[src/rtl/ibus_fetch_initiator.sv]
// Instruction-fetch initiator for the iBus: issues fetches, pairs in-order responses with their PCs, flushes on redirect.
// Optional build macro IBUS_FETCH_ERROR_STOP_EN stops fetching after a bus error until the next redirect.
module ibus_fetch_initiator #(
    parameter logic [31:0] RESET_PC = 32'h0000_0000,
    parameter int          DEPTH    = 4
) (
    input  logic        clk,
    input  logic        reset,
    output logic        iBus_cmd_valid,
    input  logic        iBus_cmd_ready,
    output logic [31:0] iBus_cmd_payload_pc,
    input  logic        iBus_rsp_valid,
    input  logic [31:0] iBus_rsp_payload_inst,
    input  logic        iBus_rsp_payload_error,
    input  logic        redirect_valid,
    input  logic [31:0] redirect_pc,
    output logic        out_valid,
    input  logic        out_ready,
    output logic [31:0] out_pc,
    output logic [31:0] out_inst,
    output logic        out_error
);
    localparam int PW = $clog2(DEPTH) + 1;
    localparam int IW = PW - 1;
    localparam int SW = PW + 1;
    localparam logic [SW-1:0] depthLim = SW'(DEPTH);

    logic [31:0]   fetchPc;
    logic [PW-1:0] allocPtr, fillPtr, headPtr, dropCnt;
    logic [31:0]   slotPc     [DEPTH];
    logic [31:0]   slotInst   [DEPTH];
    logic          slotError  [DEPTH];
    logic          slotFilled [DEPTH];

    logic          halted;
    logic [PW-1:0] occupied;
    logic [SW-1:0] usage;
    logic [IW-1:0] allocIdx, fillIdx, headIdx;
    logic          cmdFire, popFire, rspDrop, rspFill;
    logic          unusedPcBits;

    assign allocIdx = allocPtr[IW-1:0];
    assign fillIdx  = fillPtr[IW-1:0];
    assign headIdx  = headPtr[IW-1:0];

    // Capacity uses registered pointers only, so a pop never frees a slot for a same-cycle fire.
    assign occupied = allocPtr - headPtr;
    assign usage    = {1'b0, occupied} + {1'b0, dropCnt};

    assign iBus_cmd_valid      = !reset && !redirect_valid && (usage < depthLim) && !halted;
    assign iBus_cmd_payload_pc = fetchPc;
    assign cmdFire             = iBus_cmd_valid && iBus_cmd_ready;

    assign out_valid = slotFilled[headIdx] && !redirect_valid;
    assign out_pc    = slotPc[headIdx];
    assign out_inst  = slotInst[headIdx];
    assign out_error = slotError[headIdx];
    assign popFire   = out_valid && out_ready;

    assign rspDrop = iBus_rsp_valid && (dropCnt != '0);
    assign rspFill = iBus_rsp_valid && (dropCnt == '0) && !redirect_valid;

    assign unusedPcBits = ^redirect_pc[1:0];

    always_ff @(posedge clk) begin
        if (reset) begin
            fetchPc  <= RESET_PC;
            allocPtr <= '0;
            fillPtr  <= '0;
            headPtr  <= '0;
            dropCnt  <= '0;
            for (int i = 0; i < DEPTH; i++) begin
                slotPc[i]     <= '0;
                slotInst[i]   <= '0;
                slotError[i]  <= 1'b0;
                slotFilled[i] <= 1'b0;
            end
        end else if (redirect_valid) begin
            // Everything still unanswered becomes a drop credit; a response landing now is one of them.
            fetchPc  <= {redirect_pc[31:2], 2'b00};
            dropCnt  <= dropCnt + (allocPtr - fillPtr) - PW'(iBus_rsp_valid);
            fillPtr  <= allocPtr;
            headPtr  <= allocPtr;
            for (int i = 0; i < DEPTH; i++) begin
                slotFilled[i] <= 1'b0;
            end
        end else begin
            if (cmdFire) begin
                slotPc[allocIdx]     <= fetchPc;
                slotFilled[allocIdx] <= 1'b0;
                allocPtr             <= allocPtr + PW'(1);
                fetchPc              <= fetchPc + 32'd4;
            end
            if (rspDrop) begin
                dropCnt <= dropCnt - PW'(1);
            end
            if (rspFill) begin
                slotInst[fillIdx]   <= iBus_rsp_payload_inst;
                slotError[fillIdx]  <= iBus_rsp_payload_error;
                slotFilled[fillIdx] <= 1'b1;
                fillPtr             <= fillPtr + PW'(1);
            end
            if (popFire) begin
                slotFilled[headIdx] <= 1'b0;
                headPtr             <= headPtr + PW'(1);
            end
        end
    end

`ifdef IBUS_FETCH_ERROR_STOP_EN
    always_ff @(posedge clk) begin
        if (reset || redirect_valid) begin
            halted <= 1'b0;
        end else if (rspFill && iBus_rsp_payload_error) begin
            halted <= 1'b1;
        end
    end
`else
    assign halted = 1'b0;
`endif

endmodule

[config.mk]
export PLATFORM = ihp-sg13g2
export DESIGN_NAME = ibus_fetch_initiator
export DESIGN_NICKNAME = d
export VERILOG_FILES = /design/src/rtl/ibus_fetch_initiator.sv
export SDC_FILE = /design/constraint.sdc
export NUM_CORES = 1
export LEC_CHECK = 0
export ABC_CLOCK_PERIOD_IN_PS = 2000
export BUFFER_PORTS_ARGS = -buffer_cell sg13g2_buf_2
export CORE_MARGIN = 17
export CORE_UTILIZATION = 29
export DETAILED_ROUTE_END_ITERATION = 16
export SLEW_MARGIN = 25
export SYNTH_ARGS = -nofsm -noshare
export SYNTH_HDL_FRONTEND = slang
export SYNTH_SLANG_ARGS = --single-unit
[constraint.sdc]
create_clock -name clk -period 2 [get_ports clk]
set_input_delay 0.2 -clock clk [delete_from_list [all_inputs] [get_ports clk]]
set_output_delay 0.2 -clock clk [all_outputs]
set_load 0.005 [all_outputs]
[ihp-sg13g2_excerpts/config.mk]
# From ihp-sg13g2/config.mk (excerpt)
# The design's config.mk overrides what is set with ?=.
export DONT_USE_CELLS += \
sg13g2_lgcp_1 \
sg13g2_sighold \
sg13g2_slgcp_1 \
sg13g2_dfrbp_2
export IO_PLACER_V ?= Metal2
export IO_PLACER_H ?= Metal3
export MIN_ROUTING_LAYER    ?= Metal2
export MAX_ROUTING_LAYER    ?= Metal5
[ihp-sg13g2_excerpts/tech.lef]
# From ihp-sg13g2/lef/sg13g2_tech.lef (excerpt)
LAYER Metal1
  TYPE ROUTING ;
  DIRECTION HORIZONTAL ;
  PITCH 0.42 ;
  WIDTH 0.16 ;
END Metal1
LAYER Metal2
  TYPE ROUTING ;
  DIRECTION VERTICAL ;
  PITCH 0.48 ;
  WIDTH 0.20 ;
END Metal2
LAYER Metal3
  TYPE ROUTING ;
  DIRECTION HORIZONTAL ;
  PITCH 0.42 ;
  WIDTH 0.20 ;
END Metal3
LAYER Metal4
  TYPE ROUTING ;
  DIRECTION VERTICAL ;
  PITCH 0.48 ;
  WIDTH 0.20 ;
END Metal4
LAYER Metal5
  TYPE ROUTING ;
  DIRECTION HORIZONTAL ;
  PITCH 0.42 ;
  WIDTH 0.20 ;
END Metal5
# From ihp-sg13g2/lef/sg13g2_stdcell.lef (excerpt)
SITE CoreSite
  CLASS CORE ;
  SIZE 0.48 BY 3.78 ;
END CoreSite
[ihp-sg13g2_excerpts/setRC.tcl]
# From ihp-sg13g2/setRC.tcl (excerpt)
# Resistance in kohm and capacitance in pF, per um of wire. Final timing uses extracted values instead.
set_layer_rc -layer Metal2 -resistance 2.53519E-03 -capacitance 1.69121E-04
set_layer_rc -layer Metal3 -resistance 1.54329E-03 -capacitance 1.82832E-04
set_layer_rc -layer Metal4 -resistance 6.31424E-04 -capacitance 1.66454E-04
set_layer_rc -layer Metal5 -resistance 6.84051E-04 -capacitance 8.57431E-05
set_wire_rc -signal -resistance 2.07259E-03 -capacitance 1.73072E-04
set_wire_rc -clock -resistance 2.48603E-03 -capacitance 1.44812E-04
[ihp-sg13g2_excerpts/cells.lib]
/* An excerpt, not the whole library; the values are those that the flow read. It holds, for a
   selection of cell families, the type with the most instances after synthesis of the first run. It
   also covers part of the worst setup path after synthesis of the first run. Some of that path's
   arcs have their delay table, in full. The other tables are samples, cut to their first index
   points. Everything else is left out. */
/* ihp-sg13g2/lib/sg13g2_stdcell_typ_1p20V_25C.lib */
library (sg13g2_stdcell_typ_1p20V_25C) {
  delay_model : table_lookup;
  capacitive_load_unit (1,pf);
  leakage_power_unit : "1pW";
  time_unit : "1ns";
  voltage_unit : "1V";
  nom_temperature : 25;
  nom_voltage : 1.2;
  operating_conditions (sg13g2_stdcell_typ_1p20V_25C) {
    process : 1;
    temperature : 25;
    voltage : 1.2;
  }
  lu_table_template (TIMING_DELAY_7x7ds1) {
    variable_1 : input_net_transition;
    variable_2 : total_output_net_capacitance;
  }
  power_lut_template (passive_POWER_7x1ds1) {
    variable_1 : input_transition_time;
  }
  cell (sg13g2_buf_1) {
    area : 7.2576;
    cell_leakage_power : 110.317;
    pin (X) {
      direction : "output";
      function : "A";
    }
    pin (A) {
      direction : "input";
      capacitance : 0.00226339;
      rise_capacitance : 0.00229273;
      fall_capacitance : 0.00223405;
    }
  }
  cell (sg13g2_buf_16) {
    area : 45.36;
    pin (X) {
      direction : "output";
      function : "A";
      timing () {
        related_pin : "A";
        timing_sense : positive_unate;
        timing_type : combinational;
        cell_rise (TIMING_DELAY_7x7ds1) {
          index_1 ("0.0186, 0.0966, 0.174, 0.3294, 0.6408, 1.263, 2.5074");
          index_2 ("0.001, 0.3744, 0.624, 1.0368, 1.728, 2.88, 4.8");
          values ( \
            "0.0559696, 0.129942, 0.174003, 0.246122, 0.366899, 0.567565, 0.901839", \
            "0.09361, 0.168776, 0.212744, 0.284899, 0.405533, 0.606663, 0.940961", \
            "0.118026, 0.195208, 0.238981, 0.311206, 0.431669, 0.632459, 0.966917", \
            "0.153532, 0.234971, 0.278392, 0.350112, 0.470125, 0.670778, 1.00496", \
            "0.20233, 0.294003, 0.336776, 0.408536, 0.527923, 0.72739, 1.06152", \
            "0.267844, 0.375442, 0.419163, 0.490642, 0.60992, 0.808407, 1.14129", \
            "0.357741, 0.487835, 0.534002, 0.609052, 0.728364, 0.926306, 1.25873" \
          );
        }
      }
    }
    pin (A) {
      direction : "input";
      capacitance : 0.0170499;
      rise_capacitance : 0.0173358;
      fall_capacitance : 0.016764;
    }
  }
  cell (sg13g2_dfrbpq_1) {
    area : 48.9888;
    cell_leakage_power : 510.516;
    pin (Q) {
      direction : "output";
      function : "IQ";
    }
    pin (CLK) {
      direction : "input";
      capacitance : 0.00276968;
      rise_capacitance : 0.00296935;
      fall_capacitance : 0.00253673;
      internal_power () {
        rise_power (passive_POWER_7x1ds1) {
          index_1 ("0.0186, 0.0966");
          values ( \
            "0.0110468, 0.0106605" \
          );
        }
      }
    }
    pin (D) {
      direction : "input";
      capacitance : 0.00141962;
      rise_capacitance : 0.00140953;
      fall_capacitance : 0.00142972;
    }
    pin (RESET_B) {
      direction : "input";
      capacitance : 0.00508666;
      rise_capacitance : 0.00509659;
      fall_capacitance : 0.00507838;
    }
    ff (IQ,IQN) {
      clear : "RESET_B'";
      clocked_on : "CLK";
      next_state : "D";
    }
  }
  cell (sg13g2_mux2_1) {
    area : 18.144;
    cell_leakage_power : 246.339;
    pin (X) {
      direction : "output";
      function : "(!S*A0)+(S*A1)";
    }
    pin (A0) {
      direction : "input";
      capacitance : 0.00278055;
      rise_capacitance : 0.00282301;
      fall_capacitance : 0.00273808;
    }
    pin (A1) {
      direction : "input";
      capacitance : 0.00288461;
      rise_capacitance : 0.0029269;
      fall_capacitance : 0.00284232;
    }
    pin (S) {
      direction : "input";
      capacitance : 0.00505031;
      rise_capacitance : 0.00509659;
      fall_capacitance : 0.00500403;
    }
  }
  cell (sg13g2_nand2_1) {
    area : 7.2576;
    cell_leakage_power : 81.2456;
    pin (Y) {
      direction : "output";
      function : "!(A*B)";
    }
    pin (A) {
      direction : "input";
      capacitance : 0.00288593;
      rise_capacitance : 0.00292764;
      fall_capacitance : 0.00284422;
    }
    pin (B) {
      direction : "input";
      capacitance : 0.00297812;
      rise_capacitance : 0.00309603;
      fall_capacitance : 0.0028602;
    }
  }
  cell (sg13g2_o21ai_1) {
    area : 9.072;
    cell_leakage_power : 126.64;
    pin (Y) {
      direction : "output";
      function : "!((A1+A2)*B1)";
    }
    pin (A1) {
      direction : "input";
      capacitance : 0.00337155;
      rise_capacitance : 0.00346418;
      fall_capacitance : 0.00327892;
    }
    pin (A2) {
      direction : "input";
      capacitance : 0.0033406;
      rise_capacitance : 0.00352754;
      fall_capacitance : 0.00315366;
    }
    pin (B1) {
      direction : "input";
      capacitance : 0.00320963;
      rise_capacitance : 0.00329962;
      fall_capacitance : 0.00311964;
    }
  }
  cell (sg13g2_or4_1) {
    area : 14.5152;
    pin (X) {
      direction : "output";
      function : "(A+B+C+D)";
      timing () {
        related_pin : "B";
        timing_sense : positive_unate;
        timing_type : combinational;
        cell_fall (TIMING_DELAY_7x7ds1) {
          index_1 ("0.0186, 0.0966, 0.174, 0.3294, 0.6408, 1.263, 2.5074");
          index_2 ("0.001, 0.0234, 0.039, 0.0648, 0.108, 0.18, 0.3");
          values ( \
            "0.181325, 0.268258, 0.309495, 0.371542, 0.469797, 0.630878, 0.897487", \
            "0.207851, 0.294941, 0.336359, 0.39829, 0.496781, 0.65741, 0.924235", \
            "0.227657, 0.315357, 0.35701, 0.419156, 0.517663, 0.678368, 0.945088", \
            "0.258387, 0.349032, 0.391333, 0.45422, 0.553224, 0.714335, 0.981001", \
            "0.302247, 0.398725, 0.442148, 0.507058, 0.606433, 0.768389, 1.03559", \
            "0.357029, 0.466293, 0.512459, 0.57855, 0.680087, 0.842298, 1.10993", \
            "0.432133, 0.563084, 0.615348, 0.686853, 0.790873, 0.955316, 1.22272" \
          );
        }
      }
    }
    pin (A) {
      direction : "input";
      capacitance : 0.00258785;
      rise_capacitance : 0.00260102;
      fall_capacitance : 0.00257468;
    }
    pin (B) {
      direction : "input";
      capacitance : 0.00249715;
      rise_capacitance : 0.00253225;
      fall_capacitance : 0.00246206;
    }
    pin (C) {
      direction : "input";
      capacitance : 0.00246439;
      rise_capacitance : 0.00251537;
      fall_capacitance : 0.00241342;
    }
    pin (D) {
      direction : "input";
      capacitance : 0.00238229;
      rise_capacitance : 0.00248657;
      fall_capacitance : 0.00227801;
    }
  }
}
# The excerpt's cells in the synthesized netlist of the first run

Instances and area:

| cell type        | number | total area (um2) |
|---|---|---|
| nand2_1          | 355    | 2576.4 |
| dfrbpq_1         | 300    | 14696.6 |
| o21ai_1          | 214    | 1941.4 |
| buf_1            | 121    | 878.2 |
| mux2_1           | 75     | 1360.8 |
| buf_16           | 4      | 181.4 |
| or4_1            | 1      | 14.5 |
| other types (33) | 463    | 6297.2 |
| total            | 1533   | 27946.6 |

# Cell delays on the worst setup path before layout of the first run

OpenSTA, ideal clock, no wires.

Path kind: flip-flop to flip-flop
Clock arrival at the launching flip-flop: 0.0000 ns

Arcs:

| cell type | timing arc | edges        | input transition (ns) | load (pF) | arc delay (ns) |
|---|---|---|---|---|---|
| dfrbpq_1  | CLK -> Q   | rise -> rise | 0.0000                | 0.0173    | 0.1948 |
| buf_16    | A -> X     | rise -> rise | 0.0798                | 0.0356    | 0.0925 |
| xor2_1    | A -> X     | rise -> rise | 0.0256                | 0.0111    | 0.1356 |
| mux2_2    | S -> X     | rise -> fall | 0.1194                | 0.0053    | 0.2071 |
| and2_1    | B -> X     | fall -> fall | 0.0402                | 0.0022    | 0.0745 |
| buf_1     | A -> X     | fall -> fall | 0.0195                | 0.0110    | 0.0777 |
| buf_1     | A -> X     | fall -> fall | 0.0436                | 0.0323    | 0.1388 |
| or4_1     | B -> X     | fall -> fall | 0.1065                | 0.0022    | 0.2152 |
| buf_1     | A -> X     | fall -> fall | 0.0399                | 0.0295    | 0.1309 |
| o21ai_1   | A1 -> Y    | fall -> rise | 0.0981                | 0.0031    | 0.1108 |
| a21oi_1   | A2 -> Y    | rise -> fall | 0.0864                | 0.0014    | 0.0707 |

Data arrival time: 1.4486 ns
Required time: 1.8740 ns
Path slack: 0.4254 ns

==> results of run 1 <==
## metrics by stage
stage	cell area, sq um	cells	util (%)	hold slack [ns]	power [mW]
after floorplan	30100	1835	-	0.262	9.10
after global placement	32200	2049	33.9	0.272	9.43
after detailed placement	32200	2049	33.9	0.277	9.45
after CTS	34400	2099	36.2	0.0494	14.9
after global routing	34400	2101	36.3	0.0492	15.2
final	34400	2101	36.3	0.106	14.8
## cell families after synthesis
group,synth area share (%)
AND/OR/NAND/NOR,17.4
flip-flops,52.6
AO/OA/AOI/OAI,9.71
buffers and inverters,5.38
multiplexers,13.7
XOR/XNOR,1.25
other,0.0519
## critical path, stage by stage (launching register included)
cell	delay, ns
dfrbpq_1	0.25
xor2_1	0.21
mux2_2	0.22
and2_1	0.13
buf_1	0.16
nor4_2	0.23
buf_8	0.14
buf_1	0.17
nand2_1	0.09
o21ai_1	0.05
## cells in the mapped netlist (2+ instances only)
library cell and instances:
a21o_1 3, a21oi_1 47, a221oi_1 10, a22oi_1 15
and2_1 30, and3_1 3, and4_1 3, buf_1 121
buf_16 4, buf_2 29, dfrbpq_1 300, inv_1 26
mux2_1 75, mux4_1 64, nand2_1 355, nand2b_1 9
nand3_1 35, nand3b_1 5, nand4_1 15, nor2_1 42
nor2b_1 56, nor3_1 16, nor3_2 2, nor4_1 13
nor4_2 2, o21ai_1 214, or2_1 3, or3_1 2
xnor2_1 18, xor2_1 6
## routing by layer
| metal | share of wire, % | GRT usage [%] | vias up |
|---|---|---|---|
| Metal5 | 0 | 0 | - |
| Metal2 | 55 | 16.9 | 5639 |
| Metal4 | 2.0 | 0.0106 | 0 |
| Metal1 | - | - | 6404 |
| Metal3 | 43 | 10.5 | 204 |
## registers in the layout, summed over array words and instances, names as in the netlist, named ones only
signal	count
slotFilled	4
slotPc	120
dropCnt	3
slotInst	128
slotError	4
fillPtr	3
iBus_cmd_payload_pc	30
allocPtr	3
headPtr	3
## what timing repair did
| item | 4_1_cts | 5_1_grt |
|---|---|---|
| setup buffers | 0 | 2 |
| resized for setup | 0 | 2 |
| endpoints found under the setup margin | 0 | 11 |
## layout make-up
cell class                      instances  share of cell area [%]
Sequential cell                       300                    42.7
Tie cell                              304                    6.41
Multi-Input combinational cell       1049                    34.1
Clock inverter                          1                  0.0316
Clock buffer                           49                    6.46
Timing Repair Buffer                  372                    9.90
Inverter                               26                   0.411
## worst max path at each step
stage | start | to | slack [ns] | depth (start not counted)
after floorplan | headPtr[1] | iBus_cmd_payload_pc[27] | 0.43 | 10
after global placement | allocPtr[1] | slotPc[1][24] | 0.26 | 9
after detailed placement | allocPtr[1] | slotPc[1][23] | 0.19 | 9
after CTS | allocPtr[1] | slotPc[1][23] | 0.16 | 9
after global routing | allocPtr[1] | iBus_cmd_payload_pc[29] | 0.05 | 8
final | allocPtr[1] | slotPc[1][13] | 0.20 | 9
## power breakdown
group | total, mW | switching, mW | internal (mW)
logic | 0.963 | 0.513 | 0.450
clock network | 5.44 | 1.87 | 3.57
registers | 8.43 | 0.0864 | 8.34
==> results_dict.tcl, run 1 <==
set metrics [dict create \
    status "finished, final reports clean" \
    multi_input_area_sq_um 11700 \
    layout-drive-gt1-share_pct 13.3 \
    max_slew_margin_pct 84.4 \
    ys_seq_area_share_pct 52.6 \
    fin_skew_ns 0.00653 \
    ios 170 \
    ys_ff_latch 300 \
    synthFlopType "dfrbpq_1" \
    wl_metal3_microns 26400 \
    post-route-worst-setup-slack_ns 0.204 \
    numCtsBuffers 47 \
    hold_path.class "in -> reg" \
    rows 81 \
    first_iter_violations 666 \
    routed_via_density 5.83 \
    seq_area_sq_um 14700 \
    peakVddDrop_mv 12.6 \
    dieArea_sq_um 119000 \
    max_slew.worst_pin.slew_ns 0.392 \
    initial_core_util_pct 29.4 \
    drv_fanout 0 \
    cts.sinks 300 \
    synthTopCellsByArea "dfrbpq_1 53%, nand2_1 9.2%, mux4_1 8.7%" \
    cellLeakagePower_nw 3970 \
    min_period_ns 1.80 \
    cts-root-buf "buf_16" \
    end_kind "flop" \
    r2r_end "slotPc[1][13]" \
    h-tree-depth 3 \
    die_w_microns 344 \
    antenna_found_initial 0 \
    final_common_cell "nand2_1" \
    grt_max_degree 9 \
    place_congestion 0.510 \
    remaining_drc_errors 0 \
    track_usage_pct 6.70 \
    slew_violations 0 \
    place_ws_ns 0.190 \
    grt_pass1_wl_microns 92900 \
    synth.avg_cell_area_sq_um 18.2 \
    synth_top_area_share_pct 52.6 \
    wl_metal4_microns 1230 \
    n_fill_cell 5936 \
    port_buffers 163 \
    cp-start-kind "flop" \
    yosys.area.top_type "dfrbpq_1" \
    max-clock-path-buffers 3 \
    mostFrequentLayoutCells "355 x nand2_1, 300 x dfrbpq_1, 300 x tiehi" \
    n_tap_cell 0 \
    cts_tree "done" \
    critPathMaxFanout 8 \
    clk-insertion-delay-late_ns 0.28 \
    reg2reg_slack_ns 0.20 \
    hold_violations 0 \
    finalSetupViolations 0 \
    layout.nets 2171 \
    clk_pin_slew_ns 0.03 \
    wirelength_microns 61600 \
    hold_buffers 0 \
    rr_worst_depth 9 \
    wl_metal2_microns 33900 \
    cap_viol_max_count 0 \
    first_pass_iters 5 \
    core_sq_um 94900 \
    dp.final_hpwl_microns 47500 \
    cp.arrival_ns 1.94 \
    die_y_microns 344 \
    grt_overflow 0 \
    worstPathRequired_ns 2.14 \
    first_global_vias 12600 \
    diodes 0 \
    max_freq_mhz 557 \
    synth_area_sq_um 27900 \
    netlist_instances 1533 \
    critical_path_class "reg -> reg" \
    rr_startpoint "allocPtr[1]" \
    antenna_left 0 \
    final.period_utilization_pct 89.8 \
    yosysUniqueCellTypes 40 \
    holdPathStages 3 \
    wire_per_inst_microns 29.3 \
    power.density_nw_per_um2 431 \
    worstHoldStart "iBus_rsp_payload_inst[24]" \
    rsz0062_at_grt "false" \
    yosys_warnings 1 \
    tns_ns 0 \
    area_growth_pct 23.2 \
    vias 12200 \
    holdPathEnd "slotInst[1][24]" \
]
(Power assumes the default switching activity.)
==> run 2, diff against run 1 <==
--- a/config.mk
+++ b/config.mk
@@ -8,7 +8,7 @@
 export ABC_CLOCK_PERIOD_IN_PS = 2000
 export BUFFER_PORTS_ARGS = -buffer_cell sg13g2_buf_2
 export CORE_MARGIN = 17
-export CORE_UTILIZATION = 29
+export CORE_UTILIZATION = 35
 export DETAILED_ROUTE_END_ITERATION = 16
 export SLEW_MARGIN = 25
 export SYNTH_ARGS = -nofsm -noshare
==> run 2 against run 1 <==
Effect of this change: total power shrank 0.25%; utilization increased by 6.9 points; non-clock buffer count fell by 12; clock-buffer cell count stayed put; final cell count is 0.57% lower; sequential power about the same; routed wire length shrank 4.5%; clock skew up 0.0022 ns; register-to-register slack lost 0.07 ns; sequential share of layout area increased by 0.39 points; largest cell class unchanged.
==> results_dict.tcl, run 2 (synthesized netlist as in run 1, its figures left out) <==
set metrics [dict create \
    power.density_nw_per_um2 434 \
    critPathMaxFanout 8 \
    max_slew.worst_pin.slew_ns 0.486 \
    stdcell_count 2089 \
    dp.final_hpwl_microns 44900 \
    combPwrFrac_pct 6.2 \
    p_sw_mw 2.45 \
    power.total_mw 14.8 \
    rr_startpoint "headPtr[1]" \
    status "finished, final reports clean" \
    antenna_left 0 \
    cp.arrival_ns 2.00 \
    vias 12000 \
    final.period_utilization_pct 93.1 \
    max_freq_mhz 537 \
    critical_path_class "reg -> reg" \
    numCtsBuffers 47 \
    cts-root-buf "buf_16" \
    ios 170 \
    port_buffers 163 \
    first_global_vias 12500 \
    mostFrequentLayoutCells "355 x nand2_1, 300 x dfrbpq_1, 300 x tiehi" \
    slew_violations 0 \
    top_layer_used "Metal5" \
    rr_worst_depth 9 \
    wl_metal4_microns 1030 \
    n_fill_cell 4708 \
    clk-insertion-delay-late_ns 0.27 \
    wirelength_microns 58800 \
    r2r_end "slotPc[1][23]" \
    diodes 0 \
    routed_via_density 5.73 \
    worstPathRequired_ns 2.13 \
    tns_ns 0 \
    max_slew_margin_pct 80.6 \
    top_register "slotInst" \
    layout-drive-gt1-share_pct 12.1 \
    initial_core_util_pct 35.4 \
    rows 74 \
    grt_max_degree 9 \
    n_tap_cell 0 \
    hold_path.class "in -> reg" \
    holdPathEnd "slotInst[2][11]" \
    wl_metal2_microns 32100 \
    grt_overflow 0 \
    cellLeakagePower_nw 2990 \
    area_growth_pct 22.0 \
    holdPathStages 3 \
    layout.nets 2159 \
    p_int_mw 12.3 \
    cts_setup_buffers 0 \
    max-clock-path-buffers 3 \
    fin_skew_ns 0.00875 \
    peakVddDrop_mv 23.4 \
    place_congestion 0.516 \
    core_sq_um 78900 \
    postPlaceCellArea_sq_um 31900 \
    cts_resized 0 \
    dieArea_sq_um 100000 \
    place_ws_ns 0.160 \
    swShare_pct 16.6 \
    first_iter_violations 628 \
    wire_per_inst_microns 28.2 \
    antenna_found_initial 0 \
    clk_pin_slew_ns 0.03 \
    cts_tree "done" \
    cap_viol_max_count 0 \
    grt_pass1_wl_microns 89700 \
    wl_metal3_microns 25700 \
    p_seq_share_pct 57.0 \
    reg2reg_slack_ns 0.14 \
    die_w_microns 317 \
    pwr-share-clk_pct 36.8 \
    first_pass_iters 5 \
    hold_buffers 0 \
    track_usage_pct 7.64 \
    h-tree-depth 3 \
    final_common_cell "nand2_1" \
    min_period_ns 1.86 \
    die_y_microns 317 \
    post-route-worst-setup-slack_ns 0.137 \
    cts.sinks 300 \
    end_kind "flop" \
    finalSetupViolations 0 \
    worstHoldStart "iBus_rsp_payload_inst[11]" \
    rsz0062_at_grt "false" \
    drv_fanout 0 \
    largest_register_ffs 128 \
    cp-start-kind "flop" \
    fin_area_sq_um 34100 \
    hold_violations 0 \
    dpl.cell_count 2039 \
    remaining_drc_errors 0 \
]
-- run 2: changes by cell type in the layout (fill, tap and decap cells not counted), sizes merged --
cell | previous run | this run
buf | 421 | 409
-- run 2: worst max-delay path by stage --
stage                     depth (start not counted)                       to       start  slack [ns]
after floorplan                                  10  iBus_cmd_payload_pc[27]  headPtr[1]        0.43
after CTS                                         4               out_pc[23]        flop        0.11
after global routing                              8             slotPc[0][2]  headPtr[1]       0.001
final                                             9            slotPc[1][23]  headPtr[1]        0.14
after global placement                            9            slotPc[1][25]  headPtr[1]        0.17
after detailed placement                          9            slotPc[1][23]  headPtr[1]        0.16
-- run 2: area by class of cell --
cell class / instances / area (sq um) / share of cell area (%)
clock buffers: 49 / 2220 / 6.52
clock inverters: 1 / 10.9 / 0.0319
inverters: 26 / 142 / 0.415
multi-input cells: 1049 / 11700 / 34.4
flip-flops and latches: 300 / 14700 / 43.1
tie cells: 304 / 2210 / 6.47
repair buffers: 360 / 3090 / 9.07
-- run 2: power groups by stage --
stage               logic (mW)  clock network, mW  registers, mW
finish                   0.922               5.44           8.43
global route              1.02               5.73           8.44
CTS                      0.923               5.51           8.43
detailed placement       0.919                  0           8.50
global placement         0.907                  0           8.49
floorplan                0.650                  0           8.45
-- run 2: critical path: stages, from the launching register on --
cell and delay [ns]:
dfrbpq_1 0.21, buf_1 0.17, nand2b_1 0.09, a21oi_1 0.15
xnor2_1 0.13, buf_1 0.15, nor4_2 0.45, buf_2 0.25
nand2_1 0.08, o21ai_1 0.05
-- run 2: metal layers --
metal	up-vias	global-route usage [%]
Metal3	153	12.0
Metal5	-	0
Metal4	2	0.0810
Metal1	6373	-
Metal2	5448	19.2
-- run 2: through the flow --
step	hold slack (ns)	utilization, %
5_1_grt	0.0697	43.2
6_report	0.105	43.2
4_1_cts	0.0589	43.2
3_5_place_dp	0.277	40.4
2_1_floorplan	0.262	-
3_3_place_gp	0.272	40.4
==> run 3, diff against run 2 <==
--- a/config.mk
+++ b/config.mk
@@ -5,6 +5,7 @@
 export SDC_FILE = /design/constraint.sdc
 export NUM_CORES = 1
 export LEC_CHECK = 0
+export ABC_AREA = 1
 export ABC_CLOCK_PERIOD_IN_PS = 2000
 export BUFFER_PORTS_ARGS = -buffer_cell sg13g2_buf_2
 export CORE_MARGIN = 17
==> run 3 against run 2 <==
Effect of this change: the flow now finishes with violations (negative setup slack); critical path depth is 8 higher; synthesized cell count grew 10%; total power shrank 4.0%; first-iteration DRC count down 17%; combinational power decreased by 13%; register-to-register slack worse by 0.36 ns.
==> results_dict.tcl, run 3 <==
set metrics [dict create \
    status "finished, violations left" \
    violations "negative setup slack" \
    cts_tree "done" \
    synth_area_sq_um 26200 \
    worst_path_largest_cell_delay_ns 0.19 \
    cp-start-kind "flop" \
    power.density_nw_per_um2 430 \
    place_congestion 0.518 \
    final_common_cell "nand2_1" \
    synth_compound_area_share_pct 19.5 \
    area_growth_pct 26.4 \
    drv_fanout 0 \
    core_sq_um 73200 \
    critical_path_class "reg -> reg" \
    routed_via_density 5.56 \
    rsz0062_at_grt "true" \
    synthXorXnorAreaFrac_pct 1.22 \
    track_usage_pct 8.00 \
    peakVddDrop_mv 12.9 \
    initial_core_util_pct 35.8 \
    clk_pin_slew_ns 0.03 \
    worstHoldStart "iBus_rsp_payload_inst[3]" \
    cellLeakagePower_nw 2660 \
    synth_top_area_share_pct 56.2 \
    synthFlopType "dfrbpq_1" \
    ys_ff_latch 300 \
    post-route-util_pct 45.2 \
    post-route-worst-setup-slack_ns -0.226 \
    wl_metal2_microns 30900 \
    cts.sinks 300 \
    rr_worst_depth 17 \
    synth_comb_area_leader "compound AO/OA/AOI/OAI gates" \
    n_tap_cell 0 \
    clk-insertion-delay-late_ns 0.32 \
    grt_overflow 0 \
    vias 12900 \
    layout-drive-gt1-share_pct 13.5 \
    yosysUniqueCellTypes 30 \
    power.total_mw 14.2 \
    end_kind "flop" \
    cts-root-buf "buf_8" \
    netlist_instances 1690 \
    cap_viol_max_count 0 \
    diodes 0 \
    die_w_microns 307 \
    hold_violations 0 \
    max_slew.worst_pin.slew_ns 0.447 \
    multi_input_area_sq_um 9650 \
    n_fill_cell 4446 \
    max_slew_margin_pct 82.2 \
    antenna_found_initial 0 \
    holdPathStages 3 \
    critPathMaxFanout 3 \
    cp.arrival_ns 2.41 \
    muxShareOfSynthArea_pct 0.0694 \
    final.period_utilization_pct 111 \
    first_global_vias 13200 \
    ios 170 \
    worstPathRequired_ns 2.18 \
    holdPathEnd "slotInst[3][3]" \
    yosys.area.top_type "dfrbpq_1" \
    top_register "slotInst" \
    first_pass_iters 6 \
    finalSetupViolations 9 \
    remaining_drc_errors 0 \
    mostFrequentLayoutCells "359 x nand2_1, 300 x tiehi, 297 x dfrbpq_1" \
    wl_metal3_microns 26500 \
    rr_startpoint "iBus_cmd_payload_pc[3]" \
    yosys_warnings 1 \
    grt_pass1_wl_microns 89700 \
    synth.avg_cell_area_sq_um 15.5 \
    ys_seq_area_share_pct 56.2 \
    wire_per_inst_microns 25.4 \
    port_buffers 163 \
    antenna_left 0 \
    path_cells "nand2_2 > nor3_2 > nand4_1 > nor3_2 > nand4_1 > buf_2 > nor3_2 > nand4_1 > nor3_2 > nand3_1 > nor3_2 > nand3_1 > nor3_2 > inv_1 > nand2_2 > nand3_1 > a21oi_2" \
    max_freq_mhz 449 \
    h-tree-depth 3 \
    max-clock-path-buffers 3 \
    first_iter_violations 521 \
    hold_buffers 0 \
    fin_skew_ns 0.0104 \
    cpMostUsedCell "nor3_2" \
    rows 71 \
    layout.nets 2393 \
    reg2reg_slack_ns -0.23 \
    slew_violations 0 \
    numCtsBuffers 47 \
    r2r_end "iBus_cmd_payload_pc[30]" \
    synthTopCellsByArea "dfrbpq_1 56%, nand2_1 10%, o21ai_1 9.6%" \
    seq_area_sq_um 14700 \
    wirelength_microns 59000 \
    synth.most_common_cell "nand2_1" \
    largest_register_ffs 128 \
    dieArea_sq_um 94500 \
    synth-simple-area-share_pct 15.8 \
    cpMaxStageDelayCell "dfrbpq_2" \
    crit_start "iBus_cmd_payload_pc[3]" \
    die_y_microns 307 \
    tns_ns -1.32 \
    wl_metal4_microns 1630 \
    hold_path.class "in -> reg" \
    min_period_ns 2.23 \
    grt_max_degree 9 \
    dp.final_hpwl_microns 46000 \
    netlist_top_cells_count "363 x nand2_1, 300 x dfrbpq_1, 276 x o21ai_1, 172 x a21oi_1, 162 x inv_1" \
]
-- run 3: cell types whose count changed after synthesis, moves of 62 or more --
| cell | change |
|---|---|
| mux2_1 | -74 |
| inv_1 | +136 |
| a22oi_1 | +70 |
| o21ai_1 | +62 |
| mux4_1 | -64 |
| a21oi_1 | +125 |
-- run 3: logic make-up after synthesis --
kind of cell           Yosys count
AO/OA/AOI/OAI                  542
XOR/XNOR                        22
buffers and inverters          294
flip-flops                     300
multiplexers                     1
other                            2
AND/OR/NAND/NOR                529
-- run 3: metal layers --
metal | share of wire, % | track usage, % | up-vias
Metal1 | - | - | 6855
Metal2 | 52 | 19.3 | 5800
Metal3 | 45 | 13.2 | 256
Metal4 | 2.8 | 0.0494 | 6
Metal5 | 0.039 | 0 | -
-- run 3: repair_timing --
| item | CTS | global route |
|---|---|---|
| setup endpoints to repair | 65 | 171 |
| gates resized for setup | 4 | 41 |
| setup buffers | 1 | 23 |
| pin swaps | 0 | 7 |
-- run 3: critical path, delay by kind of cell (launching register included) --
| family | cells | cell delay, ns |
|---|---|---|
| flip-flops | 1 | 0.19 |
| AO/OA/AOI/OAI | 1 | 0.07 |
| buffers and inverters | 2 | 0.20 |
| AND/OR/NAND/NOR | 14 | 1.65 |
-- run 3: final cells by class --
| type | instances | share of cell area [%] |
|---|---|---|
| Clock inverter | 1 | 0.0329 |
| Timing Repair Buffer | 411 | 10.7 |
| Sequential cell | 300 | 44.5 |
| Tie cell | 304 | 6.67 |
| Clock buffer | 49 | 6.13 |
| Inverter | 164 | 2.76 |
| Multi-Input combinational cell | 1094 | 29.2 |
-- run 3: where the power goes --
part | switching [mW] | internal [mW]
registers | 0.0702 | 8.33
logic | 0.527 | 0.277
clock network | 1.76 | 3.23
total | 2.36 | 11.8
-- run 3: how the worst max path moves through the flow --
stage | slack (ns) | endpoint
finish | -0.23 | iBus_cmd_payload_pc[30]
global route | -0.45 | iBus_cmd_payload_pc[29]
CTS | -0.25 | iBus_cmd_payload_pc[31]
detailed placement | -0.23 | iBus_cmd_payload_pc[31]
global placement | -0.16 | iBus_cmd_payload_pc[29]
floorplan | -0.24 | iBus_cmd_payload_pc[31]
-- run 3: per-stage QoR --
step                      hold slack (ns)  area (sq um)  worst slack [ns]  cells
after floorplan                     0.268         28400            -0.240   1992
after global placement              0.277         30700            -0.164   2250
after detailed placement            0.281         30700            -0.233   2250
after CTS                          0.0192         32800            -0.247   2301
after global routing               0.0159         33100            -0.451   2323
final                              0.0606         33100            -0.226   2323
